$ cat src/rtl/cpu_pkg.sv
// Shared CPU definitions: address/word widths, loader state encoding and the
// largest program the instruction memory can hold.
package cpu_pkg;

  localparam int unsigned D         = 12;
  localparam int unsigned W         = 9;
  localparam int unsigned MAX_WORDS = 2 ** D;

  typedef enum logic [2:0] {
    S_LEN_LO,
    S_LEN_HI,
    S_INS_LO,
    S_INS_HI,
    S_CHK,
    S_RUN,
    S_ERR
  } load_state_t;

endpackage

$ cat src/rtl/prog_loader.sv
// Instruction-memory writer: parses a framed host byte stream into 9-bit words,
// writes them from address 0, and releases the CPU only after a good checksum.
module prog_loader
  import cpu_pkg::*;
#(
  parameter int unsigned D = 12,
  parameter int unsigned W = 9
) (
  input  logic         clk,
  input  logic         reset,
  input  logic         rx_valid,
  input  logic [7:0]   rx_data,
  output logic         rx_ready,
  output logic         im_wr_en,
  output logic [D-1:0] im_wr_addr,
  output logic [W-1:0] im_wr_data,
  output logic         start,
  output logic         busy,
  output logic         load_ok,
  output logic         load_err
);

  localparam logic [16:0] MAX_N = 17'(2 ** D);

  load_state_t  state;
  logic [7:0]   len_lo;
  logic [7:0]   ins_lo;
  logic [7:0]   acc;
  logic [15:0]  n_words;
  logic [D:0]   cnt;
  logic [D:0]   cnt_nxt;
  logic [15:0]  n_rx;
  logic         last_word;
  logic         take;

  always_comb begin
    rx_ready = 1'b0;
    if (!reset) begin
      unique case (state)
        S_LEN_LO, S_LEN_HI, S_INS_LO, S_INS_HI, S_CHK: rx_ready = 1'b1;
        default:                                       rx_ready = 1'b0;
      endcase
    end
  end

  always_comb begin
    take      = rx_valid && rx_ready;
    n_rx      = {rx_data, len_lo};
    cnt_nxt   = cnt + 1'b1;
    last_word = (17'(cnt_nxt) == {1'b0, n_words});
  end

  always_ff @(posedge clk) begin
    if (reset) begin
      state      <= S_LEN_LO;
      len_lo     <= '0;
      ins_lo     <= '0;
      acc        <= '0;
      n_words    <= '0;
      cnt        <= '0;
      im_wr_en   <= 1'b0;
      im_wr_addr <= '0;
      im_wr_data <= '0;
      start      <= 1'b1;
      busy       <= 1'b0;
      load_ok    <= 1'b0;
      load_err   <= 1'b0;
    end else begin
      im_wr_en <= 1'b0;
      if (take) begin
        unique case (state)
          S_LEN_LO: begin
            len_lo <= rx_data;
            acc    <= acc ^ rx_data;
            busy   <= 1'b1;
            state  <= S_LEN_HI;
          end
          S_LEN_HI: begin
            acc     <= acc ^ rx_data;
            n_words <= n_rx;
            if ({1'b0, n_rx} > MAX_N) begin
              state    <= S_ERR;
              load_err <= 1'b1;
              busy     <= 1'b0;
            end else if (n_rx == 16'd0) begin
              state <= S_CHK;
            end else begin
              state <= S_INS_LO;
            end
          end
          S_INS_LO: begin
            ins_lo <= rx_data;
            acc    <= acc ^ rx_data;
            state  <= S_INS_HI;
          end
          S_INS_HI: begin
            if (|rx_data[7:1]) begin
              state    <= S_ERR;
              load_err <= 1'b1;
              busy     <= 1'b0;
            end else begin
              im_wr_en   <= 1'b1;
              im_wr_addr <= cnt[D-1:0];
              im_wr_data <= W'({rx_data[0], ins_lo});
              acc        <= acc ^ rx_data;
              cnt        <= cnt_nxt;
              state      <= last_word ? S_CHK : S_INS_LO;
            end
          end
          S_CHK: begin
            busy <= 1'b0;
            if (rx_data == acc) begin
              state   <= S_RUN;
              start   <= 1'b0;
              load_ok <= 1'b1;
            end else begin
              state    <= S_ERR;
              load_err <= 1'b1;
            end
          end
          default: state <= state;
        endcase
      end
    end
  end

endmodule

$ cat config.mk
export PLATFORM = asap7
export DESIGN_NAME = prog_loader
export DESIGN_NICKNAME = d
export VERILOG_FILES = /design/src/rtl/cpu_pkg.sv /design/src/rtl/prog_loader.sv
export SDC_FILE = /design/constraint.sdc
export NUM_CORES = 1
export LEC_CHECK = 0
export BUFFER_PORTS_ARGS = -buffer_cell BUFx2_ASAP7_75t_R
export CORE_MARGIN = 1.2
export CORE_UTILIZATION = 35
export CORNER = BC
export CTS_BUF_LIST = BUFx2_ASAP7_75t_R BUFx4_ASAP7_75t_R BUFx8_ASAP7_75t_R
export DETAILED_ROUTE_END_ITERATION = 16
export MAX_ROUTING_LAYER = M5
export PLACE_DENSITY_LB_ADDON = 0.25
export SLEW_MARGIN = 30
export SYNTH_ARGS = -nofsm -noshare
export SYNTH_HDL_FRONTEND = slang
export SYNTH_SLANG_ARGS = --single-unit
$ cat constraint.sdc
# times in ps, capacitances in fF
create_clock -name clk -period 210 [get_ports clk]
set_input_delay 42 -clock clk [delete_from_list [all_inputs] [get_ports clk]]
set_output_delay 42 -clock clk [all_outputs]
set_load 1 [all_outputs]
### After elaboration in Yosys (flattened, before gate mapping)

Cells that the tools add are included.

* add/sub/neg operators: 1
* $mul: 0
* divide/modulo/power cells: 0
* magnitude comparators: 1
* equality and inequality tests: 10
* shifts and indexed selects: 0
* mux-type cells: 18
* bitwise operators: 4
* reduce and logical (&&, ||, !) cells: 20

Operators with widths (count)
* $eq 13x16->1: 1
* $gt 16x13->1 const B: 1
* $logic_not 16->1: 1
* $pmux 8 s2: 1
* $pmux 3 s5: 1
* $add 13x1->13 const B: 1
* $mux 3: 4
* $reduce_and 3->1: 3
* $eq 8x8->1: 1
* $mux 1: 8
* $mux 8: 1
* $ne 2x2->1 const B: 4
* $reduce_and 2->1: 4
* $xor 8x8->8: 1
* $reduce_or 7->1: 1
* $eq 3x2->1 const B: 2
* $reduce_or 3->1: 2
* $reduce_and 5->1: 1
* $reduce_bool 5->1: 1
* $reduce_or 5->1: 1
* $pmux 1 s4: 1
* $reduce_and 4->1: 1
* $reduce_bool 4->1: 1
* $eq 3x1->1 const B: 1
* 8 further kinds: 10

* register bits after elaboration: 82
* bits in latches: 0
* memory bits (writable): 0
* bits in read-only memories: 0
* input port bits: 11
* output and inout port bits: 27
* word-level logic and storage cells: 67
* memories kept: 0

### Longest topological paths before layout

Gate-level depths: netlist (run 1).

* word-level depth: 7
* mapped depth: 8

### Worst setup path before layout (run 1)

No wires, ideal clock.

* kind: register to register
* from: reg cnt[3]
* to: reg state[1]
* arrival: 231.7 ps
* data required time: 204.5 ps
* slack: -27.3 ps
* cell stages (with the launch flop): 9
* path buffers: 2
* clock period less this slack: 237.3 ps
* cell sequence: DFFHQNx1 > BUFx6f > OR4x1 > BUFx6f > OR3x2 > OA22x2 > OR5x1 > OR5x1 > AND3x2

* word-level cells in the longest chain between the ends: 5

Ends and longest elaborated chain
* start: declaration: RTL line prog_loader.sv:30 `logic [D:0] cnt;`
* start signal: assignment: RTL line prog_loader.sv:106 `cnt <= cnt_nxt;`
* $add 13x1->13: RTL line prog_loader.sv:49 `cnt_nxt = cnt + 1'b1;`
* $eq 13x16->1: RTL line prog_loader.sv:50 `last_word = (17'(cnt_nxt) == {1'b0, n_words});`
* $mux 3: RTL line prog_loader.sv:107 `state <= last_word ? S_CHK : S_INS_LO;`
* $mux 3: RTL line prog_loader.sv:97 `if (|rx_data[7:1]) begin`
* $pmux 3 s5: RTL line prog_loader.sv:71 `unique case (state)`
* end signal: assignment: RTL line prog_loader.sv:107
* end signal: assignment: RTL line prog_loader.sv:121 `default: state <= state;`
* end: declaration: RTL line prog_loader.sv:25 `load_state_t state;`

Every way passes these cells.
A chain may end at the register's enable or synchronous reset.

### Worst setup path after layout (run 1)

* from: reg cnt[2]
* to: reg state[1]

Same word-level chain as after synthesis.

==> flow_metrics.tcl, run 1 <==
set metrics [dict create \
    status "complete, but fails checks" \
    violations "setup timing" \
    irDropWorstVdd_uv 4350 \
    synth.distinct_cells 33 \
    grt_max_degree 58 \
    cp_max_fo 4 \
    layout_common_cells "DFFHQNx1 (82), BUFx3 (60), OA211x2 (56)" \
    start_kind "flip-flop" \
    drc 0 \
    synth_nets 470 \
    gp_congestion 0.573 \
    synthFlopType "DFFHQNx1" \
    grt_usage_pct 7.98 \
    diodes 0 \
    drv_cap 0 \
    comb_power_share_pct 14.3 \
    pwr-share-clk_pct 33.5 \
    placementRows 47 \
    fp.dieW_um 15.5 \
    setup_ws_ps -4.32 \
    hold_depth 2 \
    dieHeight_um 15.5 \
    drive_above_1_share_pct 46.4 \
    hold_viol 0 \
    clk_pin_slew_ps 23 \
    seq_area_frac_synth_pct 40.0 \
    worstPathCellList "BUFx3 > OR3x1 > OR3x1 > OA211x2 > OR5x1 > OR5x1 > AND3x2" \
    power_density_nw_per_um2 16700 \
    period_needed_ps 214 \
    htreeDepth 3 \
    dp_hpwl_um 868 \
    wirelength_mm 1.18 \
    hold_ws_ps 13.9 \
    place_ws_ps -17.3 \
    tightest_slew_ps 86.4 \
    core_area_um2 165 \
    rsz0062_at_grt "yes" \
    areaGrowthSynthToFinish_pct 19.9 \
    power.total_mw 1.20 \
    endpoint_kind "flip-flop" \
    critPathTopFamily "simple AND/OR/NAND/NOR gates" \
    seqPwrFrac_pct 52.2 \
    slowest_delay_ps 41 \
    reg2reg_depth 7 \
    num-nets-final 551 \
    drt-initial-drc-count 79 \
    clock_skew_ps 3.73 \
    cts_buffers 9 \
    r2r-end "state[1]$_SDFFE_PP0P_" \
    final_common_cell "DFFHQNx1" \
    setup_viol 2 \
    worst-path-buf-inv 1 \
    synth_cells 459 \
    min_to "ins_lo[7]$_SDFFE_PP0P_" \
    crit_required_ps 261 \
    avgSynthCellArea_um2 0.130 \
    hp-class "input port to flip-flop" \
    dieArea_um2 240 \
    ant_nets 0 \
    cellInternalPower_mw 0.839 \
    routedWlPerCell_um 1.85 \
    first_global_vias 3873 \
    p_sw_mw 0.360 \
    via_per_inst 6.45 \
    syn_area_um2 59.9 \
    r2r-start "cnt[2]$_SDFFE_PP0P_" \
    slew_viol_final 0 \
    io_pins 38 \
    hp-start "rx_data[7]" \
    drt_pass1_iterations 4 \
    swShare_pct 30.0 \
    tns_ps -5.34 \
    clock_sinks 82 \
    reg2reg_slack_ps -4 \
    clock_path_buffers 2 \
    worstSetupPathType "flip-flop to flip-flop" \
    grt_pass1_wl_mm 1.90 \
    grt-ovfl-total 0 \
    worstSkewPairLatency_ps 50 \
    postLayoutCoreUtil_pct 43.4 \
    yosysWarningCount 1 \
    start_util_pct 36.2 \
    p_leak_nw 51.1 \
    async_flop_share_pct 0 \
    slew_headroom_pct 73.0 \
    max_freq_ghz 4.67 \
    num_vias 4124 \
    portBuffers 37 \
    cpMaxStageDelayCell "DFFHQNx1" \
    arrival_ps 265 \
    clock-root-buffer "BUFx4" \
    fin_crit_sh_pct 102 \
    tritoncts "done" \
    ys_ff_latch 82 \
]
state kept, by name, indices dropped and copies added, names as in the netlist:
| register | flops |
|---|---|
| im_wr_addr | 12 |
| state | 3 |
| len_lo | 8 |
| cnt | 13 |
| acc | 8 |
| im_wr_en | 1 |
| n_words | 16 |
| busy | 1 |
| start | 1 |
| load_err | 1 |
| im_wr_data | 9 |
| load_ok | 1 |
| ins_lo | 8 |
power groups by stage:
| stage | registers, mW | logic [mW] | clock network [mW] |
|---|---|---|---|
| after global routing | 0.627 | 0.180 | 0.424 |
| after CTS | 0.626 | 0.173 | 0.406 |
| after floorplan | 0.649 | 0.139 | 0 |
| after global placement | 0.650 | 0.171 | 0 |
| after detailed placement | 0.650 | 0.172 | 0 |
| final | 0.626 | 0.172 | 0.402 |
cells in the mapped netlist, types with 3 or more instances:
cell,number,area share [%]
OA21x2,10,1.7
BUFx2,32,3.9
XNOR2x2,19,5.1
AO21x1,19,2.8
OR3x1,18,2.6
OR2x2,12,1.8
OR4x1,7,1.2
DFFHQNx1,82,40
XOR2x2,12,3.2
AOI21x1,14,2.7
OR5x1,5,0.97
INVx1,52,3.8
NAND2x1,54,7.9
OAI21x1,3,0.58
NOR2x1,10,1.5
OA211x2,56,11
AND3x1,23,3.4
AND2x2,13,1.9
routing by layer:
| metal | track usage (%) | up-vias | routed length [µm] |
|---|---|---|---|
| M5 | 2.11 | 0 | 33 |
| M1 | - | 1707 | - |
| M7 | - | - | 0 |
| M6 | - | 0 | 0 |
| M4 | 1.35 | 31 | 57 |
| M3 | 11.6 | 156 | 558 |
| M2 | 14.8 | 2230 | 535 |
final cells by class:
type | instances | area (µm²)
Clock buffer | 9 | 0.919
Clock inverter | 7 | 1.63
Fill cell | 829 | 93.4
Inverter | 52 | 2.30
Multi-Input combinational cell | 290 | 31.1
Sequential cell | 82 | 23.9
Tap cell | 94 | 2.74
Timing Repair Buffer | 105 | 9.11
repair_timing:
action / CTS / global route
resized for setup: 0 / 1
cloned: 0 / 0
endpoints found under the hold margin: 0 / 0
setup endpoints to repair: 2 / 4
setup buffers: 5 / 1
pin swaps: 6 / 0
hold buffers: 0 / 0
stage by stage:
step / cell area, µm² / instances
2_1_floorplan: 60.9 / 459
3_3_place_gp: 68.6 / 617
3_5_place_dp: 68.6 / 617
4_1_cts: 71.6 / 638
5_1_grt: 71.7 / 639
6_report: 71.7 / 639
cells by family (layout without fill, tap and decap cells):
kind of cell           after synthesis  after routing  share of synthesized area, %
flip-flops                          82             82                          40.0
buffers and inverters               87            173                          8.33
AO/OA/AOI/OAI                      108            108                          20.3
XOR/XNOR                            32             32                          8.60
AND/OR/NAND/NOR                    150            150                          22.9
how the worst max path moves through the flow:
stage / startpoint / end / slack [ps] / cells after the start
4_1_cts: cnt[3]$_SDFFE_PP0P_ / state[2]$_SDFFE_PP0P_ / -4 / 7
3_5_place_dp: rx_data[5] / cnt[10]$_SDFFE_PP0P_ / -17 / 7
3_3_place_gp: rx_data[5] / cnt[10]$_SDFFE_PP0P_ / -16 / 7
5_1_grt: cnt[3]$_SDFFE_PP0P_ / state[2]$_SDFFE_PP0P_ / -9 / 7
6_report: cnt[2]$_SDFFE_PP0P_ / state[1]$_SDFFE_PP0P_ / -4 / 7
2_1_floorplan: cnt[0]$_SDFFE_PP0P_ / state[2]$_SDFFE_PP0P_ / -17 / 8
Note: power is estimated with default switching activity, not from simulation.
==> inputs of run 2 (changes only) <==
Settings changed: CTS_BUF_LIST BUFx2_ASAP7_75t_R BUFx4_ASAP7_75t_R BUFx8_ASAP7_75t_R to unset, REMOVE_ABC_BUFFERS set to 1, SETUP_SLACK_MARGIN set to 2.0.
==> flow_metrics.tcl, run 2 (synthesis results as in run 1) <==
set metrics [dict create \
    drt-initial-drc-count 87 \
    portBuffers 37 \
    placed_cells 618 \
    regMostFlops "n_words" \
    violations "setup timing" \
    hold_depth 3 \
    dp_hpwl_um 878 \
    worstSetupPathType "flip-flop to flip-flop" \
    period_needed_ps 214 \
    htreeDepth 3 \
    postPlaceCellArea_um2 68.7 \
    gp_congestion 0.579 \
    via_per_inst 6.52 \
    rsz0062_at_grt "yes" \
    slew_headroom_pct 80.4 \
    placementRows 47 \
    core_area_um2 165 \
    reg2reg_depth 7 \
    r2r-end "state[1]$_SDFFE_PP0P_" \
    power_density_nw_per_um2 17400 \
    clock_skew_ps 3.20 \
    first_global_vias 4006 \
    grt_usage_pct 8.00 \
    setup_viol 2 \
    grt-ovfl-total 0 \
    clock_path_buffers 2 \
    num-nets-final 551 \
    place_ws_ps -13.8 \
    hold_ws_ps 14.7 \
    arrival_ps 262 \
    cts_hold_buf 0 \
    routedWlPerCell_um 1.84 \
    fin_crit_sh_pct 102 \
    fill_cells 823 \
    max_freq_ghz 4.68 \
    hp-start "reset" \
    wirelength_mm 1.18 \
    hp-class "input port to flip-flop" \
    final_common_cell "DFFHQNx1" \
    num_vias 4167 \
    worstSkewPairLatency_ps 49 \
    io_pins 38 \
    reg2reg_slack_ps -4 \
    areaGrowthSynthToFinish_pct 19.6 \
    seq_area_um2 23.9 \
    layout_common_cells "DFFHQNx1 (81), BUFx3 (59), OA211x2 (56)" \
    grt_max_degree 43 \
    p_leak_nw 51.6 \
    start_util_pct 36.2 \
    drive_above_1_share_pct 45.9 \
    dieArea_um2 240 \
    multi_input_area_um2 31.1 \
    clock_sinks 82 \
    irDropWorstVdd_uv 5310 \
    drv_cap 0 \
    diodes 0 \
    crit_required_ps 258 \
    hold_viol 0 \
    tritoncts "done" \
    clock-root-buffer "BUFx4" \
    drc 0 \
    clk_pin_slew_ps 20 \
    largest_reg_flops 16 \
    postLayoutCellArea_um2 71.6 \
    endpoint_kind "flip-flop" \
    cts_buffers 9 \
    status "complete, but fails checks" \
    dieHeight_um 15.5 \
    min_to "load_ok$_SDFFE_PP0P_" \
    setup_ws_ps -3.80 \
    ant_nets 0 \
    start_kind "flip-flop" \
    tightest_slew_ps 62.8 \
    stdcell_count 639 \
    r2r-start "cnt[3]$_SDFFE_PP0P_" \
    top_regs "n_words: 16 flops, cnt: 13 flops, im_wr_addr: 12 flops" \
    slew_viol_final 0 \
    drt_pass1_iterations 4 \
    grt_pass1_wl_mm 1.92 \
    fp.dieW_um 15.5 \
    cp_max_fo 7 \
]
==> run 2: worst max path at each step <==
stage	start	endpoint	slack (ps)	depth (start not counted)
2_1_floorplan	state[2]$_SDFFE_PP0P_	cnt[8]$_SDFFE_PP0P_	-63	6
3_3_place_gp	rx_data[7]	cnt[10]$_SDFFE_PP0P_	-13	7
3_5_place_dp	rx_data[7]	state[1]$_SDFFE_PP0P_	-14	7
4_1_cts	cnt[3]$_SDFFE_PP0P_	state[1]$_SDFFE_PP0P_	-2	7
5_1_grt	cnt[3]$_SDFFE_PP0P_	state[1]$_SDFFE_PP0P_	-6	7
6_report	cnt[3]$_SDFFE_PP0P_	state[1]$_SDFFE_PP0P_	-4	7
==> run 2: report_power, final <==
group | leakage [nW] | internal, mW | switching (mW)
Clock | 1.76 | 0.216 | 0.235
Sequential | 13.5 | 0.612 | 0.0152
Combinational | 36.3 | 0.0903 | 0.0803
Total | 51.6 | 0.919 | 0.330
==> run 2: critical path, cell delays in order, from the launching register on <==
cell and delay, ps:
DFFHQNx1 40, OR4x1 33, BUFx6f 19, OR3x1 24
XNOR2x2 20, OR5x1 30, OR5x1 33, AND3x2 14
==> run 2: layer usage <==
| layer | track usage [%] | part of all wire, % | vias up | wire length [µm] |
|---|---|---|---|---|
| M4 | 1.92 | 5.8 | 26 | 68 |
| M2 | 14.1 | 44 | 2280 | 512 |
| M3 | 12.3 | 49 | 153 | 571 |
| M5 | 1.52 | 2.0 | 0 | 24 |
| M1 | - | - | 1708 | - |
| M7 | - | 0 | - | 0 |
| M6 | - | 0 | 0 | 0 |
==> run 2: cell type report <==
| type | instances | area share (%) |
|---|---|---|
| multi-input combinational | 290 | 43.5 |
| timing repair buffer | 105 | 12.9 |
| inverter | 52 | 3.18 |
| clock buffer | 11 | 2.22 |
| clock inverter | 5 | 0.978 |
| sequential | 82 | 33.4 |
| tap | 94 | 3.83 |
==> run 2: what timing repair did <==
action	CTS	global route
setup buffers	5	1
pin swaps	13	4
cloned	0	0
endpoints found under the setup margin	2	5
resized for setup	3	2
==> run 2: per-stage QoR <==
stage / setup TNS, ps / util (%) / power, mW
floorplan: -2425 / - / 0.765
global placement: -210 / 41.6 / 0.821
detailed placement: -216 / 41.6 / 0.822
CTS: -1.80 / 43.3 / 1.26
global route: -9.69 / 43.3 / 1.28
finish: -3.87 / 43.3 / 1.25
==> inputs of run 3 (changes only) <==
Settings changed: CTS_BUF_LIST set to BUFx2_ASAP7_75t_R BUFx4_ASAP7_75t_R BUFx8_ASAP7_75t_R.
==> flow_metrics.tcl, run 3 (synthesis results as in run 1) <==
set metrics [dict create \
    first_global_vias 3998 \
    grt-ovfl-total 0 \
    grt_pass1_wl_mm 1.92 \
    placed_cells 618 \
    regMostFlops "n_words" \
    stdcell_count 639 \
    dieHeight_um 15.5 \
    clock-root-buffer "BUFx4" \
    portBuffers 37 \
    swShare_pct 28.4 \
    ant_nets 0 \
    endpoint_kind "flip-flop" \
    cpMaxStageDelayCell "DFFHQNx1" \
    start_kind "flip-flop" \
    tightest_slew_ps 61.6 \
    drt-m2-wl_um 504 \
    slew_headroom_pct 80.8 \
    fill_cells 828 \
    hold_ws_ps 14.8 \
    drv_cap 0 \
    diodes 0 \
    comb_power_share_pct 14.7 \
    cellInternalPower_mw 0.829 \
    layout_common_cells "DFFHQNx1 (81), BUFx3 (59), OA211x2 (56)" \
    dp_hpwl_um 878 \
    num_vias 4166 \
    hold_viol 0 \
    clk_pin_slew_ps 20 \
    p_sw_mw 0.329 \
    rsz0062_at_grt "yes" \
    crit_required_ps 258 \
    tns_ps -3.79 \
    clock_path_buffers 2 \
    start_util_pct 36.2 \
    cts_buffers 9 \
    core_area_um2 165 \
    worstSetupPathType "flip-flop to flip-flop" \
    placementRows 47 \
    period_needed_ps 214 \
    wirelength_mm 1.17 \
    place_ws_ps -13.8 \
    worstSkewPairLatency_ps 49 \
    tritoncts "done" \
    drive_above_1_share_pct 45.9 \
    wl_m3_um 569 \
    cp_max_fo 7 \
    clock_sinks 82 \
    routedWlPerCell_um 1.83 \
    routed-wl-m4_um 73 \
    postLayoutCellArea_um2 71.1 \
    dieArea_um2 240 \
    hp-class "input port to flip-flop" \
    clock_skew_ps 3.54 \
    postLayoutCoreUtil_pct 43.0 \
    final_common_cell "DFFHQNx1" \
    worstPathCellList "OR4x1 > BUFx6f > OR3x1 > XNOR2x2 > OR5x1 > OR5x1 > AND3x2" \
    setup_ws_ps -3.73 \
    pwr-share-clk_pct 31.1 \
    arrival_ps 262 \
    grt_max_degree 43 \
    fin_crit_sh_pct 102 \
    drt_pass1_iterations 3 \
    fp.dieW_um 15.5 \
    drt-initial-drc-count 92 \
    power_density_nw_per_um2 16300 \
    power.total_mw 1.16 \
    top_regs "n_words: 16 flops, cnt: 13 flops, im_wr_addr: 12 flops" \
    postPlaceCellArea_um2 68.7 \
    cts_hold_buf 0 \
    setup_viol 2 \
    status "complete, but fails checks" \
    reg2reg_slack_ps -4 \
    io_pins 38 \
    gp_congestion 0.579 \
    crit_top_cell "OR5x1" \
    max_freq_ghz 4.68 \
    largest_reg_flops 16 \
    violations "setup timing" \
    grt_usage_pct 7.98 \
    areaGrowthSynthToFinish_pct 18.7 \
    slew_viol_final 0 \
    irDropWorstVdd_uv 5230 \
    drc 0 \
    htreeDepth 3 \
    seqPwrFrac_pct 54.2 \
    via_per_inst 6.52 \
    p_leak_nw 51.0 \
    slowest_delay_ps 40 \
    num-nets-final 551 \
]
==> run 3: changes by cell type in the layout (fill, tap and decap cells not counted) <==
cell,delta
BUFx12,-1
BUFx24,-1
INVx2,+1
INVx4,+1
==> run 3: per-layer routing <==
layer / share of wire [%] / global-route usage, %
M2: 43 / 14.1
M3: 49 / 12.2
M4: 6.2 / 1.92
M5: 2.0 / 1.52
M6: 0 / -
M7: 0 / -
==> run 3: layout make-up <==
type / count / area, µm² / area share [%]
Tap cell: 94 / 2.74 / 3.86
Clock buffer: 9 / 0.919 / 1.29
Clock inverter: 7 / 0.846 / 1.19
Timing Repair Buffer: 105 / 9.24 / 13.0
Inverter: 52 / 2.27 / 3.20
Multi-Input combinational cell: 290 / 31.1 / 43.8
Sequential cell: 82 / 23.9 / 33.7
==> run 3: worst paths after layout <==
kind / start / depth (start not counted) / endpoint
setup / recovery: cnt[3]$_SDFFE_PP0P_ / 7 / state[1]$_SDFFE_PP0P_
hold / removal: reset / 3 / load_ok$_SDFFE_PP0P_
hold reg to reg: load_ok$_SDFFE_PP0P_ / 1 / load_ok$_SDFFE_PP0P_
setup reg to reg: cnt[3]$_SDFFE_PP0P_ / 7 / state[1]$_SDFFE_PP0P_
==> run 3: power groups by stage <==
stage / combinational [mW] / sequential [mW] / clock, mW
2_1_floorplan: 0.113 / 0.652 / 0
3_3_place_gp: 0.170 / 0.651 / 0
3_5_place_dp: 0.171 / 0.651 / 0
4_1_cts: 0.172 / 0.627 / 0.368
5_1_grt: 0.178 / 0.628 / 0.385
6_report: 0.170 / 0.627 / 0.360
==> run 3: worst max-delay path, delay by kind of cell (launching register included) <==
family                    cells  cell delay [ps]
and+or+nand+nor               5              133
xor gates and xnor gates      1               20
buffers and inverters         1               19
DFF                           1               40
==> run 3: timing repair <==
action | CTS | global route
endpoints found under the setup margin | 2 | 5
cloned | 0 | 0
setup buffers | 5 | 1
pin swaps | 13 | 4
hold endpoints to repair | 0 | 0
gates resized for setup | 3 | 2
